$ cat src/rtl/fxu_rs.sv
// fxu_rs: reservation-station bank in front of the FXU (ADD/JEQ unit).
// Holds renamed instructions until both operands are present. Operands come
// from the issue port or are picked up by snooping the CDB. Ready entries are
// sent to the FXU one at a time. Each entry's tag doubles as its result tag,
// so an entry stays allocated until its own result is broadcast.
module fxu_rs #(
    parameter int         NRS     = 4,
    parameter logic [5:0] RS_BASE = 6'd0
) (
    input  logic        clk,
    input  logic        rst_n,
    input  logic        issue_valid,
    input  logic [3:0]  issue_op,
    input  logic        issue_rdy0,
    input  logic [15:0] issue_val0,
    input  logic [5:0]  issue_tag0,
    input  logic        issue_rdy1,
    input  logic [15:0] issue_val1,
    input  logic [5:0]  issue_tag1,
    output logic        full,
    output logic [5:0]  issue_tag,
    input  logic        cdb_valid,
    input  logic [5:0]  cdb_tag,
    input  logic [15:0] cdb_val,
    input  logic        fxu_busy,
    output logic        fxu_valid,
    output logic [5:0]  fxu_rs_num,
    output logic [3:0]  fxu_op,
    output logic [15:0] fxu_val0,
    output logic [15:0] fxu_val1
);

    localparam int IW = (NRS > 1) ? $clog2(NRS) : 1;

    localparam logic [1:0] ST_FREE   = 2'd0;
    localparam logic [1:0] ST_WAIT   = 2'd1;
    localparam logic [1:0] ST_READY  = 2'd2;
    localparam logic [1:0] ST_ISSUED = 2'd3;

    logic [1:0]  state  [NRS];
    logic [3:0]  op_q   [NRS];
    logic        rdy0_q [NRS];
    logic        rdy1_q [NRS];
    logic [15:0] val0_q [NRS];
    logic [15:0] val1_q [NRS];
    logic [5:0]  tag0_q [NRS];
    logic [5:0]  tag1_q [NRS];

    logic [NRS-1:0] free_vec;
    logic [NRS-1:0] ready_vec;
    logic [NRS-1:0] hit0;
    logic [NRS-1:0] hit1;
    logic [IW-1:0]  alloc_idx;
    logic [IW-1:0]  disp_idx;

    logic        in_rdy0;
    logic        in_rdy1;
    logic [15:0] in_val0;
    logic [15:0] in_val1;
    logic        do_issue;
    logic        do_disp;

    // Tag owned by entry idx; also the tag its FXU result carries on the CDB.
    function automatic logic [5:0] entry_tag(input int idx);
        return RS_BASE + 6'(idx);
    endfunction

    // Per-entry status vectors, CDB snoop hits and lowest-index pickers for allocation and dispatch.
    always_comb begin
        free_vec  = '0;
        ready_vec = '0;
        hit0      = '0;
        hit1      = '0;
        alloc_idx = '0;
        disp_idx  = '0;
        for (int i = 0; i < NRS; i++) begin
            free_vec[i]  = (state[i] == ST_FREE);
            ready_vec[i] = (state[i] == ST_READY);
            hit0[i] = cdb_valid && (state[i] == ST_WAIT) && !rdy0_q[i] && (tag0_q[i] == cdb_tag);
            hit1[i] = cdb_valid && (state[i] == ST_WAIT) && !rdy1_q[i] && (tag1_q[i] == cdb_tag);
        end
        for (int i = NRS - 1; i >= 0; i--) begin
            if (free_vec[i]) begin
                alloc_idx = IW'(i);
            end
            if (ready_vec[i]) begin
                disp_idx = IW'(i);
            end
        end
    end

    // Issue-side operand resolution, including the same-cycle CDB bypass.
    always_comb begin
        in_rdy0   = issue_rdy0 || (cdb_valid && (cdb_tag == issue_tag0));
        in_rdy1   = issue_rdy1 || (cdb_valid && (cdb_tag == issue_tag1));
        in_val0   = issue_rdy0 ? issue_val0 : cdb_val;
        in_val1   = issue_rdy1 ? issue_val1 : cdb_val;
        full      = ~|free_vec;
        issue_tag = RS_BASE + 6'(alloc_idx);
        do_issue  = issue_valid && !full;
        do_disp   = !fxu_valid && !fxu_busy && (|ready_vec);
    end

    // Entry state machines: allocate on issue, capture CDB operands, mark dispatch, free on own result.
    always_ff @(posedge clk or negedge rst_n) begin
        if (!rst_n) begin
            for (int i = 0; i < NRS; i++) begin
                state[i]  <= ST_FREE;
                op_q[i]   <= '0;
                rdy0_q[i] <= 1'b0;
                rdy1_q[i] <= 1'b0;
                val0_q[i] <= '0;
                val1_q[i] <= '0;
                tag0_q[i] <= '0;
                tag1_q[i] <= '0;
            end
        end else begin
            for (int i = 0; i < NRS; i++) begin
                case (state[i])
                    ST_FREE: begin
                        if (do_issue && (alloc_idx == IW'(i))) begin
                            op_q[i]   <= issue_op;
                            rdy0_q[i] <= in_rdy0;
                            rdy1_q[i] <= in_rdy1;
                            val0_q[i] <= in_val0;
                            val1_q[i] <= in_val1;
                            tag0_q[i] <= issue_tag0;
                            tag1_q[i] <= issue_tag1;
                            state[i]  <= (in_rdy0 && in_rdy1) ? ST_READY : ST_WAIT;
                        end
                    end
                    ST_WAIT: begin
                        if (hit0[i]) begin
                            val0_q[i] <= cdb_val;
                            rdy0_q[i] <= 1'b1;
                        end
                        if (hit1[i]) begin
                            val1_q[i] <= cdb_val;
                            rdy1_q[i] <= 1'b1;
                        end
                        if ((rdy0_q[i] || hit0[i]) && (rdy1_q[i] || hit1[i])) begin
                            state[i] <= ST_READY;
                        end
                    end
                    ST_READY: begin
                        if (do_disp && (disp_idx == IW'(i))) begin
                            state[i] <= ST_ISSUED;
                        end
                    end
                    default: begin
                        if (cdb_valid && (cdb_tag == entry_tag(i))) begin
                            state[i] <= ST_FREE;
                        end
                    end
                endcase
            end
        end
    end

    // Dispatch register: one-cycle strobe, payload held until the next dispatch.
    always_ff @(posedge clk or negedge rst_n) begin
        if (!rst_n) begin
            fxu_valid  <= 1'b0;
            fxu_rs_num <= '0;
            fxu_op     <= '0;
            fxu_val0   <= '0;
            fxu_val1   <= '0;
        end else if (fxu_valid) begin
            fxu_valid <= 1'b0;
        end else if (do_disp) begin
            fxu_valid  <= 1'b1;
            fxu_rs_num <= RS_BASE + 6'(disp_idx);
            fxu_op     <= op_q[disp_idx];
            fxu_val0   <= val0_q[disp_idx];
            fxu_val1   <= val1_q[disp_idx];
        end
    end

endmodule

$ cat config.mk
export PLATFORM = asap7
export DESIGN_NAME = fxu_rs
export DESIGN_NICKNAME = d
export VERILOG_FILES = /design/src/rtl/fxu_rs.sv
export SDC_FILE = /design/constraint.sdc
export NUM_CORES = 1
export LEC_CHECK = 0
export BUFFER_PORTS_ARGS = -buffer_cell BUFx2_ASAP7_75t_R
export CAP_MARGIN = 20
export CORE_MARGIN = 2.5
export CORE_UTILIZATION = 55
export CORNER = TC
export DETAILED_ROUTE_END_ITERATION = 6
export PLACE_DENSITY = 0.83
export SETUP_SLACK_MARGIN = 40.0
export SKIP_LAST_GASP = 1
export SYNTH_ARGS = -nofsm -noshare
export SYNTH_HDL_FRONTEND = slang
export SYNTH_SLANG_ARGS = --single-unit
$ cat constraint.sdc
# times in ps, capacitances in fF
create_clock -name clk -period 290 [get_ports clk]
set_input_delay 29 -clock clk [delete_from_list [all_inputs] [get_ports clk]]
set_output_delay 29 -clock clk [all_outputs]
set_load 3 [all_outputs]
==> run_results.csv, run 1 <==
group,metric,value,unit
status,status,"finished with violations",
status,failed_checks,"setup timing",
drt,drt-total-wl,7989,um
pwr,p_per_area,26320,nW/um^2
clock_network,htreeDepth,1,
clock_network,cts_sinks,247,
sta,worst_pin_slew,284.0,ps
floorplanning,core_area,393.8,sq um
worst_setup_path,critical-path-top-delay-family,"buffers and inverters",
floorplanning,start_util,56.19,%
sta,maxSlewHeadroom,11.24,%
synthesis,syn_area,221.3,sq um
global_route,grt_util_m3,27.52,%
placement,gp_congestion,0.5916,
sta,fmax,2.907,GHz
sta,setup_ws,-54.01,ps
synthesis,yosysWarnings,1,
synthesis,synth_cell_types,45,
sta,hold_viol_final,0,
floorplanning,rows,73,
clock_network,clockBufferDepth,3,
synthesis,synth_seq_cells,247,
drt,wl_per_cell,3.168,um
synthesis,async_flop_share,100.0,%
worst_setup_path,worst_setup_path_end_kind,"flop",
drt,drtPass1Iterations,4,
sta,report.final.slew_viol_count,0,
clock_network,cts_made_buffers,30,
placement,dpl_cell_area,251.8,sq um
synthesis,synth_top_area_share,42.31,%
finish,fin_nets,2430,
sta,period_needed,344.0,ps
synthesis,synth_seq_area_share,42.31,%
global_route,grt_overflow,0,
clock_network,root_buffer,"BUFx4",
hold_path,min_path_type,"in -> async",
worst_setup_path,crit_chain,"BUFx3, BUFx3, INVx3, AOI22x1, BUFx3, AND2x6, BUFx12f, NAND2x1, OA211x2, OA31x2",
worst_setup_path,crit_path_start,"state[5]",
global_route,grt_start_max_net_pins,56,
placement,portBuffers,118,
clock_network,clkTransAtPathRegs,18,ps
synthesis,yosysTopAreaCell,"DFFASRHQNx1",
floorplanning,die_h,25.06,um
drt,final_antenna_net_count,0,
finish,antenna_cells,0,
worst_setup_path,critPathLaunchType,"flop",
global_route,top_usage_layer,"M3",
sta,setup_violations,199,
drt,vias,20628,
finish,layout_commonest_cell,"BUFx2",
drt,routed_via_density,8.179,
sta,tns,-6589,ps
synthesis,synthTopCellsByArea,"DFFASRHQNx1 (42%), AO21x1 (10%), NAND2x1 (8.4%)",
global_route,m4_usage,4.612,%
clock_network,insertion_delay,110,ps
worst_setup_path,slowest_delay,70,ps
synthesis,synth.avg_cell_area,0.1394,sq um
synthesis,syn_inst,1588,
synthesis,ys.flop_type,"DFFASRHQNx1",
clock_network,tritoncts,"done",
pwr,ir_worst_vdd,10140,uV
worst_setup_path,path_buf_inv,5,
global_route,grt_pass1_wl,10250,um
floorplanning,io-pin-count,127,
floorplanning,die_width,25.06,um
worst_setup_path,crit_arrival,433,ps
floorplanning,dieArea,627.9,sq um
worst_setup_path,required,379,ps
sta,finalCritPeriodShare,118.6,%
worst_setup_path,crit-reg2reg-launch,"state[5]",
worst_setup_path,crit_top_cell,"BUFx3",
worst_setup_path,crit_slowest_cell,"DFFASRHQNx1",
worst_setup_path,worstPathMaxFanout,8,
flow_run,max_cap_violations,0,
sta,grt_setup_unrepaired,"yes",
worst_setup_path,critPathKind,"reg -> reg",
global_route,m2_usage,25.99,%
sta,clock_skew,8.176,ps
finish,final_layout_size_suffix_gt1_share,47.98,%
drt,remaining_drc_errors,0,
finish,final_cell_mix,"BUFx2 (311), AO21x1 (255), DFFASRHQNx1 (247), TIEHIx1 (247), BUFx3 (146)",
global_route,first_global_vias,17579,
finish,design_area,305.6,sq um
drt,drtIter0Drc,619,
placement,dp_hpwl,3980,um
finish,syn2layout_area_growth,38.07,%
global_route,grt_use_total,12.99,%
pwr,leakagePower,0.2498,uW
sequential cells by signal (all words and copies together) (netlist names), 8 cells and up:
signal    cells
op_q         16
state         8
fxu_val0     16
tag0_q       24
val1_q       64
tag1_q       24
fxu_val1     16
val0_q       64
where the power goes:
| group | switching, uW | internal (uW) | total [uW] |
|---|---|---|---|
| Sequential | 482 | 1780 | 2260 |
| Clock | 398 | 561 | 959 |
| Combinational | 2220 | 2600 | 4820 |
per-layer routing:
metal / routed length (um) / vias up
M7: 3 / -
M6: 8 / 2
M5: 657 / 16
M4: 1493 / 564
M3: 3970 / 2878
M2: 1855 / 10511
M1: - / 6657
final timing paths:
check                                to  slack, ps  depth (start not counted)
setup / recovery           fxu_val0[12]        -54                         10
setup reg to reg           fxu_val0[12]        -54                         10
max in group asynchronous    val0_q[45]        167                          6
hold reg to reg              val1_q[33]         71                          2
min in group clk             tag0_q[20]          3                          5
hold / removal                 op_q[11]        0.4                          6
final cells by class:
cell class	count	area, sq um
multi-input combinational	1075	119.3
sequential	247	93.63
fill	1318	88.25
timing repair buffer	609	62.42
tie	255	11.15
clock buffer	54	8.588
inverter	135	6.124
tap	146	4.257
clock inverter	1	0.1021
what timing repair did:
item | 4_1_cts | 5_1_grt
pin swaps | 44 | 58
gates cloned | 45 | 10
resized for setup | 193 | 156
setup endpoints to repair | 250 | 271
endpoints found under the hold margin | 388 | 41
setup buffers | 47 | 49
hold buffers | 178 | 16
Yosys cell counts, drive strengths merged (2+ instances only):
library cell and n:
AND2 12, AND4 10, OR3 4, OR2 4
AOI21 8, AND3 138, INV 135, BUF 135
DFFASRHQN 247, AO21 258, OAI21 4, AOI22 6
NAND2 217, XNOR2 15, XOR2 38, OA222 2
NOR2 88, OA31 36, OR4 2, OA21 128
AND5 10, AOI211 2, AO221 3, AO22 3
OA211 75, NAND3 2
stage by stage:
step	power (uW)	utilization (%)	hold slack, ps	instances	setup slack [ps]
floorplan	5240	-	7.837	1841	-3.418
global placement	5735	63.93	42.30	2122	-14.56
detailed placement	5795	63.93	41.28	2122	-18.62
CTS	7395	73.93	0.2124	2447	-34.64
global route	8163	77.59	0.2897	2522	-57.49
finish	8041	77.59	0.4420	2522	-54.01
tightest hold or removal path: cells and delay by family:
kind	cells	cell delay (ps)
buf+inv	6	107
cells by family (layout without fill, tap and decap cells):
group	Yosys count	count (layout)	synth area share, %
flip-flops	247	247	42.31
buffers and inverters	270	799	8.361
AND/OR/NAND/NOR	488	493	19.83
AO/OA/AOI/OAI	528	529	25.60
other	2	255	0.03953
XOR/XNOR	53	53	3.861
(Power assumes the default switching activity.)
==> run 2: changes to the inputs <==
==> constraint.sdc (replaced) <==
# times in ps, capacitances in fF
create_clock -name clk -period 290 [get_ports clk]
set_input_delay 58 -clock clk [delete_from_list [all_inputs] [get_ports clk]]
set_output_delay 58 -clock clk [all_outputs]
set_load 3 [all_outputs]
==> run 2 against run 1 <==
The flow still finishes with violations (setup timing). Wire length down 10%. Utilization down 3.0 points. Clock power down 13%. Highest routed layer is now M6. Critical path depth down 4. Worst hold slack better by 3.9 ps.
==> run_results.csv, run 2 (synthesis results as in run 1) <==
group,metric,value,unit
finish,layout_commonest_cell,"AO21x1",
sta,setup_ws,-78.77,ps
pwr,leakagePower,0.2403,uW
finish,final_layout_size_suffix_gt1_share,43.07,%
clock_network,clkTransAtPathRegs,18,ps
sta,period_needed,368.8,ps
sta,tns,-11888,ps
clock_network,clockBufferDepth,3,
finish,n_fill_cell,1559,
global_route,grt_pass1_wl,9855,um
finish,design_area,293.7,sq um
pwr,sw_frac_of_total,37.58,%
floorplanning,io-pin-count,127,
clock_network,tritoncts,"done",
placement,dpl_cell_area,253.4,sq um
worst_setup_path,critPathLaunchType,"flop",
pwr,total_power,7902,uW
worst_setup_path,required,232,ps
floorplanning,start_util,56.19,%
placement,dp_cells,2139,
drt,final_antenna_net_count,0,
sta,finalCritPeriodShare,127.2,%
worst_setup_path,worstPathMaxFanout,4,
clock_network,cts_sinks,247,
pwr,p_clk_share,10.6,%
placement,dp_hpwl,4052,um
worst_setup_path,worst_setup_path_end_kind,"primary output",
drt,remaining_drc_errors,0,
finish,final_cell_mix,"AO21x1 (255), DFFASRHQNx1 (247), TIEHIx1 (247)",
status,failed_checks,"setup timing",
finish,multiInputGateArea,117.0,sq um
sta,clock_skew,10.99,ps
sta,report.final.slew_viol_count,0,
placement,gp_congestion,0.5884,
pwr,p_comb_share,61.1,%
flow_run,max_cap_violations,0,
global_route,grt_overflow,0,
pwr,seqPwrFrac,28.3,%
placement,portBuffers,118,
pwr,p_per_area,26910,nW/um^2
sta,worst_pin_slew,164.5,ps
drt,wl_per_cell,3.027,um
drt,routed_via_density,8.141,
finish,fin_nets,2291,
clock_network,cts_made_buffers,30,
clock_network,insertion_delay,108,ps
finish,syn2layout_area_growth,32.70,%
floorplanning,dieArea,627.9,sq um
finish,top_regs,"val0_q (64), val1_q (64)",
sta,grt_setup_unrepaired,"yes",
clock_network,root_buffer,"BUFx4",
worst_setup_path,crit_arrival,311,ps
global_route,first_global_vias,16655,
clock_network,htreeDepth,1,
status,status,"finished with violations",
floorplanning,core_area,393.8,sq um
finish,stdcell_count,2375,
drt,drtPass1Iterations,4,
drt,drtIter0Drc,558,
pwr,p_int,4932,uW
global_route,grt_use_total,12.44,%
sta,hold_slack,4.373,ps
finish,antenna_cells,0,
sta,maxSlewHeadroom,48.58,%
floorplanning,die_width,25.06,um
global_route,grt_start_max_net_pins,68,
sta,fmax,2.712,GHz
floorplanning,rows,73,
drt,drt-total-wl,7190,um
pwr,ir_worst_vdd,9102,uV
drt,vias,19334,
finish,area.sequential,93.63,sq um
floorplanning,die_h,25.06,um
worst_setup_path,critPathKind,"reg -> out",
hold_path,min_path_type,"in -> async",
sta,setup_violations,246,
sta,hold_viol_final,0,
pwr,switchingPower,2969,uW
run 2: cell types whose count changed in the layout (fill, tap and decap cells not counted), sizes merged:
cell   previous run  this run
NAND2           221       218
INV             136       135
OA21            129       128
BUF             663       521
run 2: cell type report:
cell class | instances | area share [%]
Clock buffer | 47 | 2.478
Inverter | 135 | 2.075
Multi-Input combinational cell | 1071 | 39.84
Sequential cell | 247 | 31.89
Tap cell | 146 | 1.450
Tie cell | 255 | 3.798
Timing Repair Buffer | 474 | 18.47
run 2: timing repair:
action,in CTS,in global routing
pin swaps,52,38
setup buffers,74,26
hold buffers,32,2
gates cloned,48,7
hold endpoints to repair,133,2
setup endpoints to repair,288,288
run 2: routing by layer:
metal,up-vias,GRT usage [%],wire length (um)
M6,0,0,4
M5,4,3.647,387
M4,319,3.839,1245
M1,6367,-,-
M7,-,0,0
M3,2313,27.24,3733
M2,10331,25.64,1820
run 2: critical path: stages (launching register included):
cell	delay (ps)
DFFASRHQNx1	72
BUFx3	29
BUFx6f	18
AND2x4	19
AO21x1	23
AND2x2	23
BUFx6f	19
run 2: stage by stage:
stage	setup slack (ps)	util, %
after floorplan	-3.418	-
after global placement	-50.60	64.35
after detailed placement	-51.70	64.35
after CTS	-78.99	72.71
after global routing	-84.70	74.57
final	-78.77	74.57
run 2: path summary, 6_finish.rpt:
check,startpoint,endpoint,slack [ps],depth (start not counted)
max,state[4],issue_tag[0],-79,6
min,rst_n,val0_q[0],4,4
max reg2reg,state[2],fxu_val1[2],-78,12
min reg2reg,op_q[2],op_q[2],70,2
max in group asynchronous,rst_n,tag0_q[3],206,4
min in group clk,issue_val1[15],val1_q[31],4,3
run 2: power groups by stage:
stage / logic, uW / clock network, uW / registers [uW]
final: 4830 / 835 / 2240
after global routing: 4940 / 860 / 2250
after CTS: 4470 / 820 / 2190
after detailed placement: 3630 / 0 / 2210
after global placement: 3580 / 0 / 2210
after floorplan: 3100 / 0 / 2150
